$ cat src/rtl/lut_neuron_pkg.sv
// lut_neuron_pkg: shared FSM states, table sizing and parity helper for lut_neuron_array (parity used only with LUT_PARITY_EN)
package lut_neuron_pkg;
    typedef enum logic [1:0] {RUN, DRAIN_CFG, CFG} state_e;
    localparam int DEF_FAN_IN = 6;
    localparam int DEF_ENTRIES = 1 << DEF_FAN_IN;
    function automatic int lut_entries(input int fan_in);
        return 1 << fan_in;
    endfunction
    function automatic logic even_par(input logic [31:0] v);
        return ^v;
    endfunction
endpackage

$ cat src/rtl/lut_neuron_cell.sv
// lut_neuron_cell: one neuron's reprogrammable truth table; optional parity storage/check under LUT_PARITY_EN
module lut_neuron_cell import lut_neuron_pkg::*; #(
    parameter int FAN_IN   = 6,
    parameter int OUT_BITS = 1
) (
    input  logic                clk,
    input  logic                rst,
    input  logic                wr_en_i,
    input  logic [FAN_IN-1:0]   wr_addr_i,
    input  logic [OUT_BITS-1:0] wr_data_i,
    input  logic [FAN_IN-1:0]   rd_addr_i,
    output logic [OUT_BITS-1:0] rd_data_o,
    output logic                par_err_o
);
    localparam int ENTRIES = lut_entries(FAN_IN);
    logic [OUT_BITS-1:0] tbl_q [ENTRIES];
    // table write port; reset clears every entry so unwritten entries read 0
    always_ff @(posedge clk or posedge rst) begin
        if (rst) begin
            for (int i = 0; i < ENTRIES; i++) tbl_q[i] <= '0;
        end else if (wr_en_i) begin
            tbl_q[wr_addr_i] <= wr_data_i;
        end
    end
    assign rd_data_o = tbl_q[rd_addr_i];
`ifdef LUT_PARITY_EN
    logic par_q [ENTRIES];
    // parity bit captured alongside each entry; zero matches all-zero reset data
    always_ff @(posedge clk or posedge rst) begin
        if (rst) begin
            for (int i = 0; i < ENTRIES; i++) par_q[i] <= 1'b0;
        end else if (wr_en_i) begin
            par_q[wr_addr_i] <= even_par(32'(wr_data_i));
        end
    end
    assign par_err_o = even_par(32'(rd_data_o)) != par_q[rd_addr_i];
`else
    assign par_err_o = 1'b0;
`endif
endmodule

$ cat src/rtl/lut_neuron_array.sv
// lut_neuron_array: 2-stage valid/ready array of run-time loadable LUT neurons; LUT_PARITY_EN enables table parity
module lut_neuron_array import lut_neuron_pkg::*; #(
    parameter int NEURONS  = 8,
    parameter int FAN_IN   = 6,
    parameter int OUT_BITS = 1,
    localparam int NW      = (NEURONS > 1) ? $clog2(NEURONS) : 1
) (
    input  logic                         clk,
    input  logic                         rst,
    input  logic                         cfg_valid,
    output logic                         cfg_ready,
    input  logic [NW-1:0]                cfg_neuron,
    input  logic [FAN_IN-1:0]            cfg_entry,
    input  logic [OUT_BITS-1:0]          cfg_data,
    input  logic                         cfg_last,
    input  logic                         in_valid,
    output logic                         in_ready,
    input  logic [NEURONS*FAN_IN-1:0]    in_data,
    output logic                         out_valid,
    input  logic                         out_ready,
    output logic [NEURONS*OUT_BITS-1:0]  out_data,
    output logic                         par_err
);
    state_e state_q, state_d;
    logic s1_valid_q, s2_valid_q, par_err_q;
    logic [NEURONS*FAN_IN-1:0] s1_data_q;
    logic [NEURONS*OUT_BITS-1:0] s2_data_q, lut_val;
    logic [NEURONS-1:0] lut_perr;
    logic s2_load, empty;

    assign s2_load = !s2_valid_q || out_ready;
    assign empty   = !s1_valid_q && !s2_valid_q;

    for (genvar n = 0; n < NEURONS; n++) begin : g_cell
        lut_neuron_cell #(.FAN_IN(FAN_IN), .OUT_BITS(OUT_BITS)) u_cell (
            .clk       (clk),
            .rst       (rst),
            .wr_en_i   (cfg_ready && cfg_valid && cfg_neuron == NW'(n)),
            .wr_addr_i (cfg_entry),
            .wr_data_i (cfg_data),
            .rd_addr_i (s1_data_q[n*FAN_IN +: FAN_IN]),
            .rd_data_o (lut_val[n*OUT_BITS +: OUT_BITS]),
            .par_err_o (lut_perr[n])
        );
    end

    // next state and handshakes; a pending config beat blocks new inputs so the pipeline drains
    always_comb begin
        state_d   = state_q;
        in_ready  = 1'b0;
        cfg_ready = 1'b0;
        case (state_q)
            RUN: begin
                in_ready = !cfg_valid && (!s1_valid_q || s2_load);
                if (cfg_valid && empty) state_d = DRAIN_CFG;
            end
            DRAIN_CFG: state_d = CFG;
            CFG: begin
                cfg_ready = 1'b1;
                if (cfg_valid && cfg_last) state_d = RUN;
            end
            default: state_d = RUN;
        endcase
    end

    // FSM state register
    always_ff @(posedge clk or posedge rst) begin
        if (rst) state_q <= RUN;
        else     state_q <= state_d;
    end

    // S1 captures indices, S2 captures lookups; parity errors latch until reset
    always_ff @(posedge clk or posedge rst) begin
        if (rst) begin
            s1_valid_q <= 1'b0;
            s1_data_q  <= '0;
            s2_valid_q <= 1'b0;
            s2_data_q  <= '0;
            par_err_q  <= 1'b0;
        end else begin
            if (in_valid && in_ready) begin
                s1_valid_q <= 1'b1;
                s1_data_q  <= in_data;
            end else if (s2_load) begin
                s1_valid_q <= 1'b0;
            end
            if (s2_load) begin
                s2_valid_q <= s1_valid_q;
                if (s1_valid_q) s2_data_q <= lut_val;
            end
            if (s2_load && s1_valid_q && |lut_perr) par_err_q <= 1'b1;
        end
    end

    assign out_valid = s2_valid_q;
    assign out_data  = s2_data_q;
    assign par_err   = par_err_q;
endmodule
$ cat config.mk
export PLATFORM = ihp-sg13g2
export DESIGN_NAME = lut_neuron_array
export DESIGN_NICKNAME = d
export VERILOG_FILES = /design/src/rtl/lut_neuron_pkg.sv /design/src/rtl/lut_neuron_cell.sv /design/src/rtl/lut_neuron_array.sv
export SDC_FILE = /design/constraint.sdc
export NUM_CORES = 1
export LEC_CHECK = 0
export BUFFER_PORTS_ARGS = -buffer_cell sg13g2_buf_2
export CAP_MARGIN = 20
export CORE_UTILIZATION = 62
export CTS_CLUSTER_DIAMETER = 150
export DETAILED_ROUTE_END_ITERATION = 8
export PLACE_DENSITY = 0.88
export SLEW_MARGIN = 25
export SYNTH_ARGS = -nofsm -noshare
export SYNTH_HDL_FRONTEND = slang
export SYNTH_SLANG_ARGS = --single-unit
$ cat constraint.sdc
create_clock -name clk -period 13.58 [get_ports clk]
set_input_delay 2.716 -clock clk [delete_from_list [all_inputs] [get_ports clk]]
set_output_delay 2.716 -clock clk [all_outputs]
set_load 0.1 [all_outputs]
==> results of run 1 <==
## cells in the mapped netlist, types with 3 or more instances
master and count:
mux2_1 620, nand2_1 336, dfrbpq_1 572, o21ai_1 9
buf_2 115, buf_8 39, and3_1 5, a22oi_1 10
buf_16 22, and4_1 3, mux4_1 121, buf_1 96
nor4_1 19, inv_1 18, nand2b_1 50, nor2_1 92
nand2_2 161, a21oi_1 9, and2_1 14, nor2b_1 23
nor3_1 27, buf_4 9, nand3_1 9, nand3b_1 7
nand4_1 12, nand2b_2 3, or2_1 13
## metal layers
metal | wire [um] | part of all wire (%)
Metal2 | 55400 | 46
Metal3 | 56100 | 47
Metal4 | 8330 | 6.9
Metal5 | 95 | 0.079
## critical path: cells and delay by family
kind                   cells  cell delay [ns]
AND/OR/NAND/NOR            3             0.35
buffers and inverters      2             0.32
## per-stage QoR
stage          hold WS (ns)  util, %  cells  power, uW
5_1_grt               0.323     66.5   2613       5080
2_1_floorplan         0.298        -   2424       3380
3_3_place_gp          0.303     61.5   2515       3420
4_1_cts               0.317     66.5   2613       4970
6_report              0.313     66.5   2613       5000
3_5_place_dp          0.309     61.5   2515       3440
## power by group
group,switching [uW],total (uW),internal [uW]
logic,334,879,544
registers,125,2560,2430
clock network,518,1560,1040
total,978,5000,4020
## registers in the layout (all words and copies together), names as in the netlist
signal / cells
s1_valid_q: 1
s1_data_q: 48
out_data: 8
state_q: 2
g_cell.u_cell.tbl_q: 512
out_valid: 1
## kinds of logic (layout without fill, tap and decap cells)
group / Yosys count / after routing / share of synthesized area [%]
and+or+nand+nor: 781 / 781 / 12.3
muxes: 741 / 741 / 28.9
DFF: 572 / 572 / 51.1
buffers and inverters: 299 / 488 / 7.09
AOI/OAI and AO/OA: 30 / 30 / 0.549
other: 1 / 1 / 0.0132
## worst max-delay path by stage
stage,end
2_1_floorplan,g_cell[0].u_cell.tbl_q[0]$_DFFE_PP0P_
3_3_place_gp,in_ready
3_5_place_dp,in_ready
4_1_cts,in_ready
5_1_grt,in_ready
6_report,in_ready
## area by class of cell
class | instances | area [um^2] | area share [%]
Sequential cell | 572 | 28000 | 48.1
Multi-Input combinational cell | 1552 | 22900 | 39.3
Clock buffer | 97 | 4400 | 7.55
Timing Repair Buffer | 372 | 2830 | 4.86
Inverter | 18 | 98.0 | 0.168
Clock inverter | 1 | 10.9 | 0.0187
Tie cell | 1 | 7.26 | 0.0125
==> out/results.ini, run 1 <==
[worst_setup_path]
crit_arrival_ns=3.38
r2r_slack_ns=11.37
r2r-start=state_q[1]$_DFFE_PP0P_
crit_path_frequent_cell=buf_2
worst-path-max-fanout=6
slowest_stage=buf_2
worst_r2r_endpoint=g_cell[2].u_cell.tbl_q[60]$_DFFE_PP0P_
crit_start=out_ready
critPathCaptureType=output pin
cp_slowest_stage_delay_ns=0.27
crit_chain=buf_2, nand2b_1, nor2_1, nor4_2, buf_2
critPathLaunchType=input pin
required_ns=10.86
r2r_cells=9
path_class=in2out

[timing]
tightest_slew_ns=1.42
hold_viol=0
fin_crit_sh_pct=44.9
clock.fmax_ghz=0.164
skew_ns=0.0129
setup-tns-final_ns=0
rsz0062_at_grt=no
worst_slack_ns=7.48
slew_headroom_pct=43.4
finalSetupViolCount=0
drv_fanout=1
final_max_slew_viol_count=0
min_period_ns=6.10

[synth]
synthCells=2424
ys_ff_latch=572
yosysSeqAreaShare_pct=51.1
yosys-top-cells-area=dfrbpq_1 (51%), mux2_1 (21%), mux4_1 (8.4%)
syn-cell-area_um2=54800
yosysWarnings=1
synth_largest_area_cell=dfrbpq_1
ys.flop_type=dfrbpq_1
yosysTopAreaCellShare_pct=51.1
syn-num-nets=2488
syn_area_per_cell_um2=22.6
ys_types=33

[status]
violations=max-fanout violations
status=finished, violations left

[clock_tree]
cts_hold_buffers=0
cts_tree=done
cts_root_buf=buf_16
cts_setup_buffers=0
cts_buffers=89
cts_max_level=4
clk_pin_slew_worst_paths_ns=0.02
post_cts_resized=0
cts_buffer_depth=3
insertion_delay_ns=0.33
numClockSinks=572

[grt]
grt_antenna_before_repair=0
grt_use_metal2_pct=31.6
metal4_usage_pct=1.86
grt_overflow_total=0
grt_first_pass_wirelength_mm=172
grt_use_total_pct=13.9
grt_pass1_vias=19843
metal3_usage_pct=23.0
grt_max_degree=17
grt.busiest_layer=Metal2

[cells_and_area]
layout-drive-gt1-share_pct=13.1
n_fill_cell=3590
diodes=0
final_cell_mix=mux2_1 (620), dfrbpq_1 (572), nand2_1 (336)
synthToLayoutAreaGrowth_pct=6.30
fin_area_um2=58300
final_common_cell=mux2_1
num-nets-final=2670

[job]
drv_cap=0

[route]
via_count=19812
firstDrtPassIters=5
routedWlPerCell_um=45.9
ant_nets=0
drt-initial-drc-count=1565
viasPerCell=7.58
remaining_drc_errors=0
drt-total-wl_mm=120

[power]
ir_drop_uv=2980
power.leakage_uw=2.29
power_per_cell_area_nw_per_um2=85.7

[die]
ios=76
die_y_um=332
num_tap_cells=0
initial_core_util_pct=62.6
die-area_um2=110000
row_count=78
core_area_um2=87600
die_x_um=332

[worst_hold_path]
hp-start=g_cell[4].u_cell.tbl_q[2]$_DFFE_PP0P_
hold_path.class=reg2reg
hold_depth=1
worstHoldEndpoint=g_cell[4].u_cell.tbl_q[2]$_DFFE_PP0P_

[placement]
io_buffers=74
dpl-instance-area_um2=53900
routabilityCongestion=0.490
dpl.hpwl_mm=78.7
pre_cts_ws_ns=7.50

Note: power is estimated with default switching activity, not from simulation.
==> inputs of run 2 (changes only) <==
==> constraint.sdc (replaced) <==
create_clock -name clk -period 6.28 [get_ports clk]
set_input_delay 1.256 -clock clk [delete_from_list [all_inputs] [get_ports clk]]
set_output_delay 1.256 -clock clk [all_outputs]
set_load 0.1 [all_outputs]
==> run 2 against run 1 <==
The flow still finishes with violations (max-fanout violations). Clock skew about the same. Non-clock buffer count up 12. Critical path depth unchanged. Cell count up 0.46%. Combinational power up 120%. Wire length up 0.65%. Sequential share of layout area down 0.079 points. First-iteration DRC count up 1.2%. Clock-buffer cell count unchanged. Clock power up 120%. Die area unchanged. Critical path type unchanged. Largest power group unchanged.
==> out/results.ini, run 2 (synthesis gave the netlist of run 1 again) <==
[route]
viasPerCell=7.65
drt-total-wl_mm=121
firstDrtPassIters=5
ant_nets=0
wl_metal4_mm=8.78
via_count=20088
drt-initial-drc-count=1583
wl_metal3_mm=55.8
routedWlPerCell_um=46.0
remaining_drc_errors=0
wl_metal2_mm=55.3

[cells_and_area]
diodes=0
regArea_um2=28000
largest_reg_flops=512
final_common_cell=mux2_1
final_cell_mix=mux2_1 (620), dfrbpq_1 (572), nand2_1 (336)
n_fill_cell=3548
largest-register=g_cell.u_cell.tbl_q
num-nets-final=2682
multi_input_area_um2=22900
synthToLayoutAreaGrowth_pct=6.48
instances_no_fill=2625
layout-drive-gt1-share_pct=13.2

[die]
die_y_um=332
die-area_um2=110000
die_x_um=332
initial_core_util_pct=62.6
ios=76
row_count=78
core_area_um2=87600
num_tap_cells=0

[clock_tree]
cts_tree=done
cts_hold_buffers=0
insertion_delay_ns=0.33
cts_buffer_depth=3
clk_pin_slew_worst_paths_ns=0.02
cts_buffers=89
cts_root_buf=buf_16
cts_max_level=4
post_cts_resized=0
numClockSinks=572
cts_setup_buffers=0

[timing]
fin_crit_sh_pct=50.8
worst_slack_ns=3.09
slew_headroom_pct=47.1
hold_viol=0
rsz0062_at_grt=no
clock.fmax_ghz=0.313
finalSetupViolCount=0
skew_ns=0.0125
final_max_slew_viol_count=0
setup-tns-final_ns=0
tightest_slew_ns=1.33
min_period_ns=3.19
drv_fanout=1

[placement]
io_buffers=74
dp.cells=2527
pre_cts_ws_ns=3.07
dpl.hpwl_mm=79.3
routabilityCongestion=0.503

[worst_setup_path]
cp_top_family=simple AND/OR/NAND/NOR gates
critPathBufInv=2
cp_slowest_stage_delay_ns=0.20
crit_chain=buf_2, nand2b_1, nor2_1, nor4_2, buf_2
crit_path_frequent_cell=buf_2
crit_arrival_ns=1.94
path_class=in2out
worst-path-max-fanout=6
critPathCaptureType=output pin
required_ns=5.02
critPathLaunchType=input pin
slowest_stage=buf_2

[grt]
grt_overflow_total=0
metal4_usage_pct=1.90
grt.busiest_layer=Metal2
grt_first_pass_wirelength_mm=174
metal3_usage_pct=23.1
grt_max_degree=17
grt_use_metal2_pct=31.6
grt_use_total_pct=14.0
grt_antenna_before_repair=0
grt_pass1_vias=20328

[power]
power.switching_uw=2120
clkPwrFrac_pct=31.2
power.leakage_uw=2.29
finalPower_uw=10800
ir_drop_uv=3470
seqPwrFrac_pct=51.1
p_comb_share_pct=17.7
internal_power_uw=8690
power_per_cell_area_nw_per_um2=185
swShare_pct=19.6

[job]
drv_cap=0

[status]
violations=max-fanout violations
status=finished, violations left

[worst_hold_path]
hold_path.class=reg2reg

==> run 2: changes by cell type in the layout (fill, tap and decap cells not counted), sizes merged <==
cell	change
buf	+12
==> run 2: worst register-to-register path: cells and delay by family, from the launching register on <==
kind	cells	stage delay, ns
buffers and inverters	5	0.83
DFF	1	0.22
muxes	1	0.21
and+or+nand+nor	4	0.77
==> run 2: through the flow <==
stage	hold slack, ns	area [um^2]	util (%)
final	0.304	58400	66.7
after detailed placement	0.296	54000	61.6
after global routing	0.320	58400	66.7
after floorplan	0.298	54800	-
after global placement	0.299	54000	61.6
after CTS	0.304	58400	66.7
==> run 2: power by group through the flow <==
stage	Combinational, uW	Clock (uW)	Sequential, uW
final	1920	3370	5520
after global routing	1990	3480	5550
after CTS	1900	3350	5520
after detailed placement	1890	0	5560
after global placement	1860	0	5540
after floorplan	1730	0	5470
==> run 2: worst paths after layout <==
path | startpoint | cells past startpoint | slack [ns] | endpoint
max in group asynchronous | rst | 8 | 3.54 | g_cell[0].u_cell.tbl_q[16]$_DFFE_PP0P_
hold / removal | out_data[6]$_DFFE_PP0P_ | 2 | 0.30 | out_data[6]$_DFFE_PP0P_
hold reg to reg | out_data[6]$_DFFE_PP0P_ | 2 | 0.30 | out_data[6]$_DFFE_PP0P_
setup / recovery | out_ready | 5 | 3.09 | in_ready
min in group asynchronous | rst | 3 | 1.34 | g_cell[5].u_cell.tbl_q[57]$_DFFE_PP0P_
setup reg to reg | state_q[0]$_DFFE_PP0P_ | 10 | 4.12 | g_cell[0].u_cell.tbl_q[32]$_DFFE_PP0P_
==> run 2: layout make-up <==
cell class | count | area share (%)
clock buffer | 97 | 7.54
clock inverter | 1 | 0.0186
inverter | 18 | 0.177
multi-input combinational | 1552 | 39.3
sequential | 572 | 48.0
tie | 1 | 0.0124
timing repair buffer | 384 | 5.01
==> run 2: routing by layer <==
metal,part of all wire [%],up-vias
Metal4,7.3,55
Metal2,46,9734
Metal5,0.73,-
Metal1,-,9336
Metal3,46,963
==> inputs of run 3 (changes only) <==
--- a/config.mk
+++ b/config.mk
@@ -5,6 +5,7 @@
 export SDC_FILE = /design/constraint.sdc
 export NUM_CORES = 1
 export LEC_CHECK = 0
+export ABC_AREA = 1
 export BUFFER_PORTS_ARGS = -buffer_cell sg13g2_buf_2
 export CAP_MARGIN = 20
 export CORE_UTILIZATION = 62
==> constraint.sdc (replaced) <==
create_clock -name clk -period 3.35 [get_ports clk]
set_input_delay 0.67 -clock clk [delete_from_list [all_inputs] [get_ports clk]]
set_output_delay 0.67 -clock clk [all_outputs]
set_load 0.1 [all_outputs]
==> run 3 against run 2 <==
The run still ends with max-fanout violations unresolved. Clock skew decreased by 0.0024 ns. Hold slack got worse by 0.018 ns. Clock power increased by 88%. Cell count increased by 58%. Register-to-register slack worse by 2.8 ns. Flip-flop and latch count stayed put. Die area up 6.7%. Setup slack worse by 1.9 ns. Combinational power increased by 89%. Largest cell class unchanged.
==> out/results.ini, run 3 <==
[cells_and_area]
final_cell_mix=nand2_1 (946), dfrbpq_1 (572), o21ai_1 (569)
final_common_cell=nand2_1
synthToLayoutAreaGrowth_pct=4.78
num-nets-final=4201
layout-drive-gt1-share_pct=18.1
largest_reg_flops=512
postLayoutCoreUtil_pct=65.6
fin_area_um2=61800
largest-register=g_cell.u_cell.tbl_q
diodes=0

[power]
ir_drop_uv=18000
power_per_cell_area_nw_per_um2=324
finalPower_uw=20000
power.leakage_uw=2.43

[synth]
synth.most_common_cell=nand2_1
synth_largest_area_cell=dfrbpq_1
ys.flop_type=dfrbpq_1
syn_area_per_cell_um2=15.4
syn-num-nets=3885
ys_ff_latch=572
yosys-top-cells-area=dfrbpq_1 (48%), nand2_1 (12%), nand2_2 (8.9%)
yosysWarnings=1
ys_types=27
yosys-top-cells-count=nand2_1 (946), dfrbpq_1 (572), o21ai_1 (569)
syn-cell-area_um2=58900
synthCells=3821
yosysSeqAreaShare_pct=47.5
yosysTopAreaCellShare_pct=47.5

[timing]
setup-tns-final_ns=0
skew_ns=0.0101
rsz0062_at_grt=no
hold_viol=0
tightest_slew_ns=0.746
slew_headroom_pct=70.3
drv_fanout=1
clock.fmax_ghz=0.471
finalSetupViolCount=0
min_period_ns=2.12
fin_crit_sh_pct=63.4
final_max_slew_viol_count=0

[worst_setup_path]
critPathLaunchType=input pin
slowest_stage=nor2_1
path_class=in2reg
crit_arrival_ns=2.32
r2r_slack_ns=1.29
worst-path-max-fanout=8
required_ns=3.54
critPathCaptureType=flip-flop
cp_slowest_stage_delay_ns=0.69
crit_path_frequent_cell=buf_2
crit_chain=buf_2, nand3_1, nor2_1, buf_2, nand2_2, o21ai_1

[route]
wl_metal3_mm=58.7
viasPerCell=6.95
wl_metal4_mm=17.1
wl_metal2_mm=61.8
ant_nets=0
drt-total-wl_mm=139
via_count=28820
drt-initial-drc-count=2778
routedWlPerCell_um=33.5
firstDrtPassIters=5
remaining_drc_errors=0

[grt]
metal4_usage_pct=2.82
grt.busiest_layer=Metal2
grt_antenna_before_repair=0
grt_use_metal2_pct=35.8
grt_max_degree=17
grt_use_total_pct=15.0
metal3_usage_pct=22.8
grt_pass1_vias=26248
grt_first_pass_wirelength_mm=203
grt_overflow_total=0

[placement]
io_buffers=74
dpl.hpwl_mm=97.6
dpl-instance-area_um2=57400
routabilityCongestion=0.525

[clock_tree]
cts_buffers=89
cts_hold_buffers=0
cts_root_buf=buf_16
cts_buffer_depth=3
numClockSinks=572
cts_tree=done
post_cts_resized=0
cts_setup_buffers=0
cts_max_level=4
insertion_delay_ns=0.34
clk_pin_slew_worst_paths_ns=0.02

[die]
die_x_um=343
core_area_um2=94200
ios=76
num_tap_cells=0
row_count=81
die-area_um2=118000
die_y_um=343
initial_core_util_pct=62.6

[status]
violations=max-fanout violations
status=finished, violations left

[job]
drv_cap=0

[worst_hold_path]
hold_path.class=reg2reg

==> run 3: cell type report <==
class                   count  area, um^2
clock buffers              97        4400
clock inverters             1        10.9
tie cells                   1        7.26
flip-flops and latches    572       28000
inverters                 165         985
fillers                  4337       32400
multi-input cells        2765       24100
repair buffers            543        4220
==> run 3: cell families after synthesis <==
group | after synthesis | synth area share (%)
buf+inv | 483 | 11.5
simple gates | 2060 | 30.0
other cells | 1 | 0.0123
flops | 572 | 47.5
compound gates | 704 | 10.8
mux | 1 | 0.0308
==> run 3: layer usage <==
layer / vias up / part of all wire [%]
Metal1: 13426 / -
Metal5: - / 0.88
Metal4: 138 / 12
Metal3: 1866 / 42
Metal2: 13390 / 45
==> run 3: worst max-delay path, delay by kind of cell <==
family / cells / cell delay (ns)
and+or+nand+nor: 3 / 1.12
buffers and inverters: 2 / 0.41
AOI/OAI and AO/OA: 1 / 0.11
==> run 3: through the flow <==
stage	hold WS, ns	cells	setup WS [ns]
after global placement	0.274	4046	0.940
after floorplan	0.265	3821	0.0248
after global routing	0.293	4144	1.15
after detailed placement	0.279	4046	0.917
final	0.285	4144	1.23
after CTS	0.286	4144	1.27
==> run 3: power breakdown <==
| part | switching, uW | internal (uW) |
|---|---|---|
| clock network | 2110 | 4200 |
| registers | 306 | 9800 |
| logic | 2480 | 1140 |
| total | 4890 | 15100 |
==> run 3: worst paths after layout <==
kind / from / end / cells past startpoint
worst max-delay path: cfg_entry[1] / g_cell[5].u_cell.tbl_q[24]$_DFFE_PP0P_ / 6
worst min-delay path: g_cell[4].u_cell.tbl_q[28]$_DFFE_PP0P_ / g_cell[4].u_cell.tbl_q[28]$_DFFE_PP0P_ / 2
worst max register to register: state_q[1]$_DFFE_PP0P_ / g_cell[4].u_cell.tbl_q[23]$_DFFE_PP0P_ / 8
worst min register to register: g_cell[4].u_cell.tbl_q[28]$_DFFE_PP0P_ / g_cell[4].u_cell.tbl_q[28]$_DFFE_PP0P_ / 2
max in group asynchronous: rst / g_cell[0].u_cell.tbl_q[0]$_DFFE_PP0P_ / 6
min in group asynchronous: rst / g_cell[1].u_cell.tbl_q[25]$_DFFE_PP0P_ / 2
